[config.mk]
export PLATFORM = ihp-sg13g2
export DESIGN_NAME = mips_multicycle_seq_flat
export DESIGN_NICKNAME = d
export VERILOG_FILES = /design/src/rtl/mips_multicycle_seq_if.sv /design/src/rtl/mips_multicycle_seq.sv /design/src/flat_wrapper.sv
export SDC_FILE = /design/constraint.sdc
export NUM_CORES = 1
export LEC_CHECK = 0
export BUFFER_PORTS_ARGS = -buffer_cell sg13g2_buf_2
export CAP_MARGIN = 30
export CORE_MARGIN = 20
export CORE_UTILIZATION = 44
export DETAILED_ROUTE_END_ITERATION = 8
export PLACE_DENSITY = 0.76
export SKIP_LAST_GASP = 1
export SLEW_MARGIN = 20
export SYNTH_ARGS = -nofsm -noshare
export SYNTH_HDL_FRONTEND = slang
export SYNTH_SLANG_ARGS = --single-unit
[constraint.sdc]
create_clock -name clock -period 2.21 [get_ports clock]
set_clock_uncertainty 0.05 [all_clocks]
set_input_delay 0.5525 -clock clock [delete_from_list [all_inputs] [get_ports clock]]
set_output_delay 0.5525 -clock clock [all_outputs]
set_load 0.01 [all_outputs]
[src/rtl/mips_multicycle_seq_if.sv]
// Bundle of control and status signals between the multi-cycle sequencer and its datapath.
// master: the sequencer (drives strobes and status); slave: the datapath/memory side.
// Counter width follows CNT_W and must match the sequencer's CNT_W.
interface mips_multicycle_seq_if #(
  parameter int CNT_W = 32
);
  // Datapath -> sequencer
  logic             run;
  logic [5:0]       opfield;
  logic             alu_zero;
  logic             dm_ready;
  // Sequencer -> datapath
  logic             ir_we;
  logic             pc_we;
  logic             pc_branch;
  logic             reg_we;
  logic             dm_read;
  logic             dm_write;
  // Status
  logic [2:0]       state;
  logic             busy;
  logic             halted;
  logic             illegal_op;
  logic             mem_timeout;
  logic [CNT_W-1:0] instr_count;
  logic [CNT_W-1:0] cycle_count;

  modport master (
    input  run, opfield, alu_zero, dm_ready,
    output ir_we, pc_we, pc_branch, reg_we, dm_read, dm_write,
    output state, busy, halted, illegal_op, mem_timeout,
    output instr_count, cycle_count
  );

  modport slave (
    output run, opfield, alu_zero, dm_ready,
    input  ir_we, pc_we, pc_branch, reg_we, dm_read, dm_write,
    input  state, busy, halted, illegal_op, mem_timeout,
    input  instr_count, cycle_count
  );
endinterface

[src/rtl/mips_multicycle_seq.sv]
// Multi-cycle MIPS sequencer: FETCH/DECODE/EXEC/MEM/WB with single-cycle write strobes.
// Latency: beq 3, R/sw 4, lw 5, illegal 2 cycles; MEM stretches until dm_ready or timeout.
// Backpressure: MEM holds dm_read/dm_write until dm_ready; MCSEQ_PERF_EN enables perf counters.
module mips_multicycle_seq #(
  parameter int         MEM_WAIT_MAX = 15,
  parameter logic [5:0] HALT_OPCODE  = 6'h3F,
  parameter int         CNT_W        = 32
) (
  input logic                 clock,
  input logic                 PCreset,
  mips_multicycle_seq_if.master bus
);

  typedef enum logic [2:0] {
    S_IDLE   = 3'd0,
    S_FETCH  = 3'd1,
    S_DECODE = 3'd2,
    S_EXEC   = 3'd3,
    S_MEM    = 3'd4,
    S_WB     = 3'd5,
    S_HALT   = 3'd6
  } state_t;

  localparam logic [5:0] OP_R   = 6'h00;
  localparam logic [5:0] OP_LW  = 6'h23;
  localparam logic [5:0] OP_SW  = 6'h2B;
  localparam logic [5:0] OP_BEQ = 6'h04;
  localparam logic [7:0] WAIT_LIMIT = 8'(MEM_WAIT_MAX);

  state_t     state_q;
  logic [5:0] op_q;
  logic [7:0] wait_q;
  logic       illegal_q;
  logic       timeout_q;

  // Decode of the live opfield, only acted on while in DECODE
  logic op_legal;
  logic op_halt;
  assign op_legal = (bus.opfield == OP_R)  || (bus.opfield == OP_LW) ||
                    (bus.opfield == OP_SW) || (bus.opfield == OP_BEQ);
  assign op_halt  = !op_legal && (bus.opfield == HALT_OPCODE);

  // Ungated strobes; reset masks them below so nothing is written in a reset cycle
  logic ir_we_s, pc_we_s, pc_branch_s, reg_we_s, dm_read_s, dm_write_s;

  // Strobe decode from the state register plus the few inputs that steer a same-cycle commit
  always_comb begin
    ir_we_s     = 1'b0;
    pc_we_s     = 1'b0;
    pc_branch_s = 1'b0;
    reg_we_s    = 1'b0;
    dm_read_s   = 1'b0;
    dm_write_s  = 1'b0;
    case (state_q)
      S_FETCH:  ir_we_s = 1'b1;
      S_DECODE: pc_we_s = !op_legal && !op_halt;
      S_EXEC: begin
        if (op_q == OP_BEQ) begin
          pc_we_s     = 1'b1;
          pc_branch_s = bus.alu_zero;
        end
      end
      S_MEM: begin
        dm_read_s  = (op_q == OP_LW);
        dm_write_s = (op_q == OP_SW);
        pc_we_s    = (op_q == OP_SW) && bus.dm_ready;
      end
      S_WB: begin
        reg_we_s = 1'b1;
        pc_we_s  = 1'b1;
      end
      default: ;
    endcase
  end

  assign bus.ir_we     = ir_we_s     && !PCreset;
  assign bus.pc_we     = pc_we_s     && !PCreset;
  assign bus.pc_branch = pc_branch_s && !PCreset;
  assign bus.reg_we    = reg_we_s    && !PCreset;
  assign bus.dm_read   = dm_read_s   && !PCreset;
  assign bus.dm_write  = dm_write_s  && !PCreset;

  assign bus.state       = state_q;
  assign bus.busy        = (state_q != S_IDLE) && (state_q != S_HALT);
  assign bus.halted      = (state_q == S_HALT);
  assign bus.illegal_op  = illegal_q;
  assign bus.mem_timeout = timeout_q;

  // Sequencer FSM: state, latched opcode, MEM wait counter and sticky error flags
  always_ff @(posedge clock) begin
    if (PCreset) begin
      state_q   <= S_IDLE;
      op_q      <= 6'h00;
      wait_q    <= 8'h00;
      illegal_q <= 1'b0;
      timeout_q <= 1'b0;
    end else begin
      case (state_q)
        S_IDLE: begin
          if (bus.run) state_q <= S_FETCH;
        end
        S_FETCH: state_q <= S_DECODE;
        S_DECODE: begin
          // Opcode is captured here so later opfield changes cannot redirect the instruction
          op_q <= bus.opfield;
          if (op_legal) begin
            state_q <= S_EXEC;
          end else if (op_halt) begin
            state_q <= S_HALT;
          end else begin
            illegal_q <= 1'b1;
            state_q   <= S_FETCH;
          end
        end
        S_EXEC: begin
          wait_q <= 8'h00;
          if (op_q == OP_BEQ)     state_q <= S_FETCH;
          else if (op_q == OP_R)  state_q <= S_WB;
          else                    state_q <= S_MEM;
        end
        S_MEM: begin
          // Ready on the limit cycle still completes the access
          if (bus.dm_ready) begin
            wait_q  <= 8'h00;
            state_q <= (op_q == OP_LW) ? S_WB : S_FETCH;
          end else if (wait_q == WAIT_LIMIT) begin
            timeout_q <= 1'b1;
            state_q   <= S_HALT;
          end else begin
            wait_q <= wait_q + 8'h01;
          end
        end
        S_WB:    state_q <= S_FETCH;
        S_HALT:  state_q <= S_HALT;
        default: state_q <= S_IDLE;
      endcase
    end
  end

`ifdef MCSEQ_PERF_EN
  logic [CNT_W-1:0] instr_q;
  logic [CNT_W-1:0] cycle_q;

  // Retired-instruction and busy-cycle counters, wrapping at 2^CNT_W
  always_ff @(posedge clock) begin
    if (PCreset) begin
      instr_q <= '0;
      cycle_q <= '0;
    end else begin
      if (bus.pc_we) instr_q <= instr_q + CNT_W'(1);
      if (bus.busy)  cycle_q <= cycle_q + CNT_W'(1);
    end
  end

  assign bus.instr_count = instr_q;
  assign bus.cycle_count = cycle_q;
`else
  assign bus.instr_count = '0;
  assign bus.cycle_count = '0;
`endif

endmodule

[src/flat_wrapper.sv]
// flat-port wrapper written by rule: the top's interface ports become plain ports
module mips_multicycle_seq_flat 
#(
  parameter int         MEM_WAIT_MAX = 15,
  parameter logic [5:0] HALT_OPCODE  = 6'h3F,
  parameter int         CNT_W        = 32
)
  (clock, PCreset, bus_run, bus_opfield, bus_alu_zero, bus_dm_ready, bus_ir_we, bus_pc_we, bus_pc_branch, bus_reg_we, bus_dm_read, bus_dm_write, bus_state, bus_busy, bus_halted, bus_illegal_op, bus_mem_timeout, bus_instr_count, bus_cycle_count);
  mips_multicycle_seq_if #(.CNT_W(CNT_W)) bus_i ();
  input logic clock;
  input logic PCreset;
  input wire logic [$bits(bus_i.run)-1:0] bus_run;
  input wire logic [$bits(bus_i.opfield)-1:0] bus_opfield;
  input wire logic [$bits(bus_i.alu_zero)-1:0] bus_alu_zero;
  input wire logic [$bits(bus_i.dm_ready)-1:0] bus_dm_ready;
  output wire logic [$bits(bus_i.ir_we)-1:0] bus_ir_we;
  output wire logic [$bits(bus_i.pc_we)-1:0] bus_pc_we;
  output wire logic [$bits(bus_i.pc_branch)-1:0] bus_pc_branch;
  output wire logic [$bits(bus_i.reg_we)-1:0] bus_reg_we;
  output wire logic [$bits(bus_i.dm_read)-1:0] bus_dm_read;
  output wire logic [$bits(bus_i.dm_write)-1:0] bus_dm_write;
  output wire logic [$bits(bus_i.state)-1:0] bus_state;
  output wire logic [$bits(bus_i.busy)-1:0] bus_busy;
  output wire logic [$bits(bus_i.halted)-1:0] bus_halted;
  output wire logic [$bits(bus_i.illegal_op)-1:0] bus_illegal_op;
  output wire logic [$bits(bus_i.mem_timeout)-1:0] bus_mem_timeout;
  output wire logic [$bits(bus_i.instr_count)-1:0] bus_instr_count;
  output wire logic [$bits(bus_i.cycle_count)-1:0] bus_cycle_count;
  assign bus_i.run = bus_run;
  assign bus_i.opfield = bus_opfield;
  assign bus_i.alu_zero = bus_alu_zero;
  assign bus_i.dm_ready = bus_dm_ready;
  assign bus_ir_we = bus_i.ir_we;
  assign bus_pc_we = bus_i.pc_we;
  assign bus_pc_branch = bus_i.pc_branch;
  assign bus_reg_we = bus_i.reg_we;
  assign bus_dm_read = bus_i.dm_read;
  assign bus_dm_write = bus_i.dm_write;
  assign bus_state = bus_i.state;
  assign bus_busy = bus_i.busy;
  assign bus_halted = bus_i.halted;
  assign bus_illegal_op = bus_i.illegal_op;
  assign bus_mem_timeout = bus_i.mem_timeout;
  assign bus_instr_count = bus_i.instr_count;
  assign bus_cycle_count = bus_i.cycle_count;
  mips_multicycle_seq #(.MEM_WAIT_MAX(MEM_WAIT_MAX), .HALT_OPCODE(HALT_OPCODE), .CNT_W(CNT_W)) u_core (.clock(clock), .PCreset(PCreset), .bus(bus_i));
endmodule
==> impl_metrics.json, run 1 <==
{
  "outcome": "completed",
  "hold_violations": 0,
  "ctsResizeCount": 0,
  "grt_use_total": 0.0608,
  "io_pins": 88,
  "syn_inst": 230,
  "grt_pass1_vias": 1474,
  "drtIter0Drc": 71,
  "slew_headroom": 0.893,
  "drv_fanout": 0,
  "reg2reg_depth": 5,
  "cts_buffer_depth": 2,
  "dr.pass1.iters": 4,
  "synth_seq_cells": 19,
  "final_common_cell": "tielo",
  "rsz0062_at_grt": "no",
  "clock_latency_ps": 190,
  "final_cell_mix": "64 x tielo, 23 x buf_2, 21 x nand2_1",
  "syn-cell-area_um2": 2820,
  "fin_tns_setup_ps": 0,
  "fin_cells": 277,
  "setup_violations": 0,
  "area_growth_pct": 13.1,
  "grt_overflow_total": 0,
  "power_density_nw_per_um2": 234,
  "die_h_um": 120,
  "avgSynthCellArea_um2": 12.3,
  "required_ps": 1610,
  "dp_cells": 271,
  "worst_hold_startpoint": "u_core.bus.mem_timeout",
  "ys_seq_area_frac": 0.330,
  "yosysWarningCount": 1,
  "routed_wl_um": 6150,
  "crit_type": "input port to output pin",
  "min_path_type": "register to register",
  "metal2_length_um": 3420,
  "leakage_nw": 181,
  "netlist.area_leader.share": 0.330,
  "start_util": 0.469,
  "cp-startpoint": "PCreset",
  "clk_pin_slew_ps": 40,
  "critPathMaxFanout": 7,
  "seqCellArea_um2": 931,
  "num_rows": 20,
  "cp-start-kind": "input port",
  "grt_max_degree": 9,
  "n_tap_cell": 0,
  "grt_antenna_before_repair": 0,
  "numCtsBuffers": 5,
  "via_count": 1356,
  "drv_slew": 0,
  "drv_cap": 0,
  "h-tree-depth": 2,
  "cts_tree": "done",
  "rr_endpoint": "u_core.wait_q[1]",
  "multi_input_area_um2": 1230,
  "numClockSinks": 19,
  "grt_pass1_wl_um": 9550,
  "gp_congestion": 0.585,
  "synth.area.top_cells": "dfrbpq_1 33%, buf_1 17%, a21oi_1 5.5%, nand2_1 5.4%, nor3_1 3.9%",
  "num_antenna_cells": 0,
  "crit_path_end_kind": "output pin",
  "min_period_ps": 1850,
  "via_per_inst": 4.90,
  "synth.distinct_cells": 34,
  "holdPathEnd": "u_core.bus.mem_timeout",
  "wl_metal3_um": 2670,
  "core_um2": 6020,
  "reg2reg_from": "u_core.bus.state[2]",
  "cts_root_buffer": "buf_4",
  "tightest_slew_ps": 269,
  "drive_above_1_share": 0.130,
  "dieWidth_um": 120,
  "cts_setup_buffers": 0,
  "r2r_slack_ps": 870,
  "io_buffers": 23,
  "wl_metal4_um": 65,
  "whs_path_depth": 2,
  "fill_cells": 386,
  "route.detailed.drc": 0,
  "synth_area_leader_cell": "dfrbpq_1",
  "dp_hpwl_um": 5220,
  "final_net_count": 289,
  "timing.fmax_ghz": 0.539,
  "wl_per_cell_um": 22.2,
  "finalCritPeriodShare": 0.839,
  "vdd_drop_max_v": 0.00351,
  "ctsHoldBuffers": 0,
  "arrival_ps": 1250,
  "die-area_um2": 14400,
  "ant_nets": 0
}
-- cells by family (layout without fill, tap and decap cells) --
kind of cell    after synthesis  in the layout  synth area share
other cells                   2             83           0.00514
flops                        19             19             0.330
simple gates                 88             88             0.292
mux                           6              6            0.0392
compound gates               29             29             0.105
buf+inv                      86             52             0.228
-- routing by layer --
layer	vias to the layer above	share of wire	global-route usage
Metal4	0	0.011	0
Metal5	-	0	0
Metal3	19	0.43	0.0950
Metal1	736	-	-
Metal2	601	0.56	0.156
-- worst max-delay path, cell delays in order --
cell	delay (ps)
buf_2	100
nor4_1	250
nand4_1	170
nand4_1	80
buf_2	100
-- final cells by class --
class,instances,share of cell area
Clock buffer,5,0.0227
Sequential cell,19,0.291
Multi-Input combinational cell,123,0.386
Timing Repair Buffer,30,0.0813
Inverter,16,0.0278
Tie cell,83,0.189
Clock inverter,1,0.00170
-- report_power, final --
group | internal (mW) | switching (mW)
Clock | 0.0845 | 0.0799
Combinational | 0.0285 | 0.0725
Sequential | 0.476 | 0.00604
Total | 0.589 | 0.158
-- cells in the mapped netlist --
cell type  count
buf_1         67
nand2_1       21
dfrbpq_1      19
a21oi_1       17
inv_1         15
nor3_1        12
nor2_1        10
nand3_1        9
nand2b_1       8
nand4_1        6
mux2_1         5
nor4_1         5
a221oi_1       4
o21ai_1        4
a21o_1         3
and3_1         2
and4_1         2
nand3b_1       2
nor2b_1        2
nor3_2         2
or2_1          2
a22oi_1        1
and3_2         1
buf_16         1
buf_2          1
buf_4          1
inv_2          1
mux2_2         1
nand2b_2       1
nor2b_2        1
or3_1          1
or4_2          1
tiehi          1
tielo          1
-- stage by stage --
step | total power [mW] | setup slack, ps | hold slack [ps] | area [µm²] | utilization
final | 0.748 | 356 | 241 | 3190 | 0.530
after global routing | 0.783 | 257 | 275 | 3190 | 0.530
after CTS | 0.746 | 360 | 250 | 3190 | 0.530
after detailed placement | 0.582 | 362 | 239 | 3120 | 0.517
after global placement | 0.581 | 406 | 233 | 3120 | 0.517
after floorplan | 0.581 | 495 | 237 | 3410 | -
-- state kept, by name, indices dropped and copies added, names as in the netlist --
register,cells
u_core.bus.state,3
u_core.op_q,6
u_core.bus.illegal_op,1
u_core.bus.mem_timeout,1
u_core.wait_q,8
-- worst max-delay path by stage --
stage                     cells past startpoint   endpoint
final                                         5  bus_pc_we
after global placement                        5  bus_pc_we
after detailed placement                      5  bus_pc_we
after floorplan                               4  bus_pc_we
after CTS                                     5  bus_pc_we
after global routing                          5  bus_pc_we
No activity file was read; power rests on OpenSTA's default activity.
==> run 2: changes to the inputs <==
- clock period: 2.21 -> 1.9 ns (I/O delays scaled with it)
==> run 2 against run 1 <==
  * Core utilization is the same
  * Global-route usage shrank 0.051 points
  * Final cell count is the same
  * Die area is the same
  * Via count shrank 1.6%
  * Count of clock-buffer cells in the layout is the same
  * Worst hold slack gained 5.6 ps
  * Routed wire length shrank 0.76%
  * Critical path depth is the same
  * Clock power grew 17%
  * Combinational power grew 15%
  * Power grew 17%
  * Critical path type unchanged
  * Highest routed layer is now Metal5
==> impl_metrics.json, run 2 (same netlist as run 1, synthesis figures left out) <==
{
  "leakage_nw": 181,
  "dieWidth_um": 120,
  "hold_violations": 0,
  "min_period_ps": 1670,
  "worst-path-buf-inv": 2,
  "grt_antenna_before_repair": 0,
  "cp-start-kind": "input port",
  "setup_violations": 0,
  "io_pins": 88,
  "required_ps": 1370,
  "tightest_slew_ps": 259,
  "largest_register_ffs": 8,
  "cts_buffer_depth": 2,
  "h-tree-depth": 2,
  "placed_area_um2": 3120,
  "cts_setup_buffers": 0,
  "crit_path_end_kind": "output pin",
  "routed.top_layer": "Metal5",
  "wl_metal4_um": 116,
  "ctsHoldBuffers": 0,
  "slowest_delay_ps": 250,
  "worst_path_max_delay_cell": "nor4_1",
  "dp_hpwl_um": 5190,
  "die_h_um": 120,
  "r2r_slack_ps": 660,
  "gp_congestion": 0.584,
  "drtIter0Drc": 58,
  "via_count": 1334,
  "cp_cell_sequence": "buf_2 > nor4_1 > nand4_1 > nand4_1 > buf_2",
  "drv_slew": 0,
  "slew_headroom": 0.897,
  "core_um2": 6020,
  "numCtsBuffers": 5,
  "area_growth_pct": 13.1,
  "wl_per_cell_um": 22.0,
  "fill_cells": 382,
  "ant_nets": 0,
  "finalCritPeriodShare": 0.879,
  "critPathMaxFanout": 6,
  "dp_cells": 271,
  "cts_tree": "done",
  "timing.fmax_ghz": 0.599,
  "fin_tns_setup_ps": 0,
  "clk_pin_slew_ps": 40,
  "grt_overflow_total": 0,
  "final_common_cell": "tielo",
  "num_rows": 20,
  "grt_max_degree": 9,
  "finish.instance_area_um2": 3190,
  "fin_cells": 277,
  "grt_pass1_wl_um": 9300,
  "ctsResizeCount": 0,
  "n_tap_cell": 0,
  "final_cell_mix": "64 x tielo, 23 x buf_2, 21 x nand2_1",
  "min_path_type": "register to register",
  "crit_family": "simple AND/OR/NAND/NOR gates",
  "grt_use_total": 0.0603,
  "metal2_length_um": 3380,
  "drive_above_1_share": 0.130,
  "routed_wl_um": 6110,
  "power_density_nw_per_um2": 273,
  "rsz0062_at_grt": "no",
  "outcome": "completed",
  "numClockSinks": 19,
  "dr.pass1.iters": 4,
  "cts_root_buffer": "buf_4",
  "final_net_count": 289,
  "clock_latency_ps": 190,
  "start_util": 0.469,
  "num_antenna_cells": 0,
  "die-area_um2": 14400,
  "top_register": "u_core.wait_q",
  "crit_type": "input port to output pin",
  "io_buffers": 23,
  "grt_pass1_vias": 1394,
  "route.detailed.drc": 0,
  "wl_metal3_um": 2590,
  "via_per_inst": 4.82,
  "drv_cap": 0,
  "drv_fanout": 0,
  "vdd_drop_max_v": 0.00202,
  "arrival_ps": 1150
}
[run 2: cell counts in the layout (fill, tap and decap cells not counted)]
Identical to the previous run, type by type.
[run 2: per-stage QoR]
| step | power [mW] | hold WS [ps] | util | setup slack, ps |
|---|---|---|---|---|
| floorplan | 0.676 | 237 | - | 340 |
| global placement | 0.675 | 232 | 0.517 | 246 |
| detailed placement | 0.676 | 239 | 0.517 | 229 |
| CTS | 0.871 | 250 | 0.530 | 230 |
| global route | 0.916 | 261 | 0.530 | 133 |
| finish | 0.871 | 247 | 0.530 | 230 |
[run 2: power breakdown]
| group | switching [mW] | internal (mW) |
|---|---|---|
| logic | 0.0832 | 0.0332 |
| clock network | 0.0947 | 0.0983 |
| registers | 0.00804 | 0.554 |
| total | 0.186 | 0.685 |
[run 2: layer usage]
metal,vias up,track usage
Metal3,24,0.0950
Metal5,-,0
Metal1,737,-
Metal4,2,0
Metal2,571,0.154
[run 2: worst paths after layout]
check / from / end / cells after the start
max: PCreset / bus_pc_we / 5
min reg2reg: u_core.bus.mem_timeout / u_core.bus.mem_timeout / 2
max reg2reg: u_core.bus.state[0] / u_core.wait_q[1] / 5
min: u_core.bus.mem_timeout / u_core.bus.mem_timeout / 2
[run 2: worst reg2reg max path, stage by stage, from the launching register on]
cell,delay [ps]
dfrbpq_1,240
inv_2,90
buf_1,140
nand2_1,150
a221oi_1,230
mux2_1,210
[run 2: final cells by class]
class	instances	area [µm²]	area share
clock inverters	1	5.44	0.00170
flip-flops and latches	19	931	0.291
clock buffers	5	72.6	0.0227
repair buffers	30	259	0.0813
multi-input cells	123	1230	0.386
tie cells	83	602	0.189
inverters	16	88.9	0.0278
==> run 3: changes to the inputs <==
- HOLD_SLACK_MARGIN: not set -> 0.05
- PLACE_DENSITY: 0.76 -> 0.79
- clock period: 1.9 -> 1.34 ns (I/O delays scaled with it)
==> run 3 against run 2 <==
  * The run now ends with negative setup slack unresolved
  * Via count rose by 5.5%
  * Critical path depth fell by 1
  * Register-to-register slack got worse by 650 ps
  * Largest cell class unchanged
==> impl_metrics.json, run 3 (same netlist as run 1, synthesis figures left out) <==
{
  "outcome": "complete, but fails checks",
  "violations": "negative setup slack",
  "dieWidth_um": 120,
  "die_h_um": 120,
  "swShare": 0.212,
  "clock_latency_ps": 190,
  "numClockSinks": 19,
  "p_comb_frac": 0.143,
  "gp_congestion": 0.577,
  "arrival_ps": 970,
  "core_um2": 6020,
  "dp_hpwl_um": 5190,
  "hold-worst-slack_ps": 240,
  "setup_ws_ps": -20.0,
  "timing.fmax_ghz": 0.735,
  "power_density_nw_per_um2": 363,
  "wl_per_cell_um": 21.2,
  "via_per_inst": 4.66,
  "num_rows": 20,
  "drv_fanout": 0,
  "start_util": 0.469,
  "drtIter0Drc": 89,
  "num_antenna_cells": 0,
  "area_growth_pct": 21.8,
  "vdd_drop_max_v": 0.00396,
  "leakage_nw": 167,
  "tightest_slew_ps": 262,
  "cp-start-kind": "register",
  "finalCritPeriodShare": 1.01,
  "min_period_ps": 1360,
  "cts_buffer_depth": 2,
  "p_switching_uw": 265,
  "die-area_um2": 14400,
  "grt_antenna_before_repair": 0,
  "grt_pass1_wl_um": 9530,
  "grt_use_total": 0.0607,
  "via_count": 1407,
  "drv_slew": 0,
  "grt_max_degree": 9,
  "critPathMaxFanout": 3,
  "io_buffers": 23,
  "final_cell_mix": "64 x tielo, 31 x buf_1, 24 x buf_2",
  "clk_pin_slew_ps": 40,
  "top_register": "u_core.wait_q",
  "ctsHoldBuffers": 0,
  "grt_overflow_total": 0,
  "r2r_slack_ps": 10,
  "p_int_uw": 983,
  "final_net_count": 314,
  "numCtsBuffers": 5,
  "crit_type": "register to output pin",
  "cts_tree": "done",
  "slew_headroom": 0.895,
  "io_pins": 88,
  "n_tap_cell": 0,
  "cp_cell_sequence": "nor4_2 > and3_1 > and4_1 > buf_2",
  "cts_root_buffer": "buf_4",
  "min_path_type": "register to register",
  "hold_violations": 0,
  "largest_register_ffs": 8,
  "ant_nets": 0,
  "routed_wl_um": 6390,
  "seqPwrFrac": 0.641,
  "crit_path_end_kind": "output pin",
  "h-tree-depth": 2,
  "worst_path_max_delay_cell": "dfrbpq_2",
  "rsz0062_at_grt": "yes",
  "required_ps": 950,
  "final_common_cell": "tielo",
  "drive_above_1_share": 0.169,
  "drv_cap": 0,
  "dr.pass1.iters": 4,
  "route.detailed.drc": 0,
  "pwr-share-clk": 0.216,
  "setup_violations": 2,
  "grt_pass1_vias": 1443,
  "slowest_delay_ps": 200,
  "utilization": 0.571
}
-- run 3: cell type report --
type	count	area [µm²]
multi-input cells	123	1280
inverters	16	90.7
repair buffers	55	443
fillers	364	2590
clock buffers	5	72.6
tie cells	83	602
flip-flops and latches	19	943
clock inverters	1	5.44
-- run 3: what timing repair did --
item | CTS | global route
setup endpoints to repair | 4 | 6
gates cloned | 0 | 0
setup buffers | 13 | 4
pin swaps | 3 | 5
gates resized for setup | 5 | 9
-- run 3: stage by stage --
stage | area (µm²) | setup WS, ps | power [mW] | setup TNS [ps] | std cells
after floorplan | 3410 | 59.6 | 0.959 | 0 | 311
after global placement | 3180 | 14.3 | 0.961 | 0 | 280
after detailed placement | 3180 | 12.8 | 0.963 | 0 | 280
after CTS | 3380 | -6.31 | 1.24 | -6.57 | 299
after global routing | 3440 | -70.7 | 1.30 | -206 | 302
final | 3440 | -20.0 | 1.25 | -32.1 | 302
-- run 3: path summary, 6_finish.rpt --
path                           from                      to  depth (start not counted)
max                  u_core.op_q[0]           bus_pc_branch                          4
min          u_core.bus.mem_timeout  u_core.bus.mem_timeout                          2
max reg2reg          u_core.op_q[2]     u_core.bus.state[2]                         13
min reg2reg  u_core.bus.mem_timeout  u_core.bus.mem_timeout                          2
-- run 3: worst max-delay path: cells and delay by family (launching register included) --
family / cells / cell delay (ps)
DFF: 1 / 200
buffers and inverters: 1 / 80
and+or+nand+nor: 3 / 500
-- run 3: power by group through the flow --
| stage | clock [mW] | combinational (mW) | sequential [mW] |
|---|---|---|---|
| 6_report | 0.269 | 0.179 | 0.801 |
| 5_1_grt | 0.301 | 0.203 | 0.801 |
| 4_1_cts | 0.279 | 0.165 | 0.797 |
| 3_5_place_dp | 0 | 0.158 | 0.805 |
| 3_3_place_gp | 0 | 0.157 | 0.805 |
| 2_1_floorplan | 0 | 0.157 | 0.802 |
-- run 3: per-layer routing --
layer	wire length [µm]	track usage	vias to the layer above
Metal5	0	0	-
Metal4	130	0	0
Metal3	2560	0.0925	19
Metal2	3700	0.159	600
Metal1	-	-	788
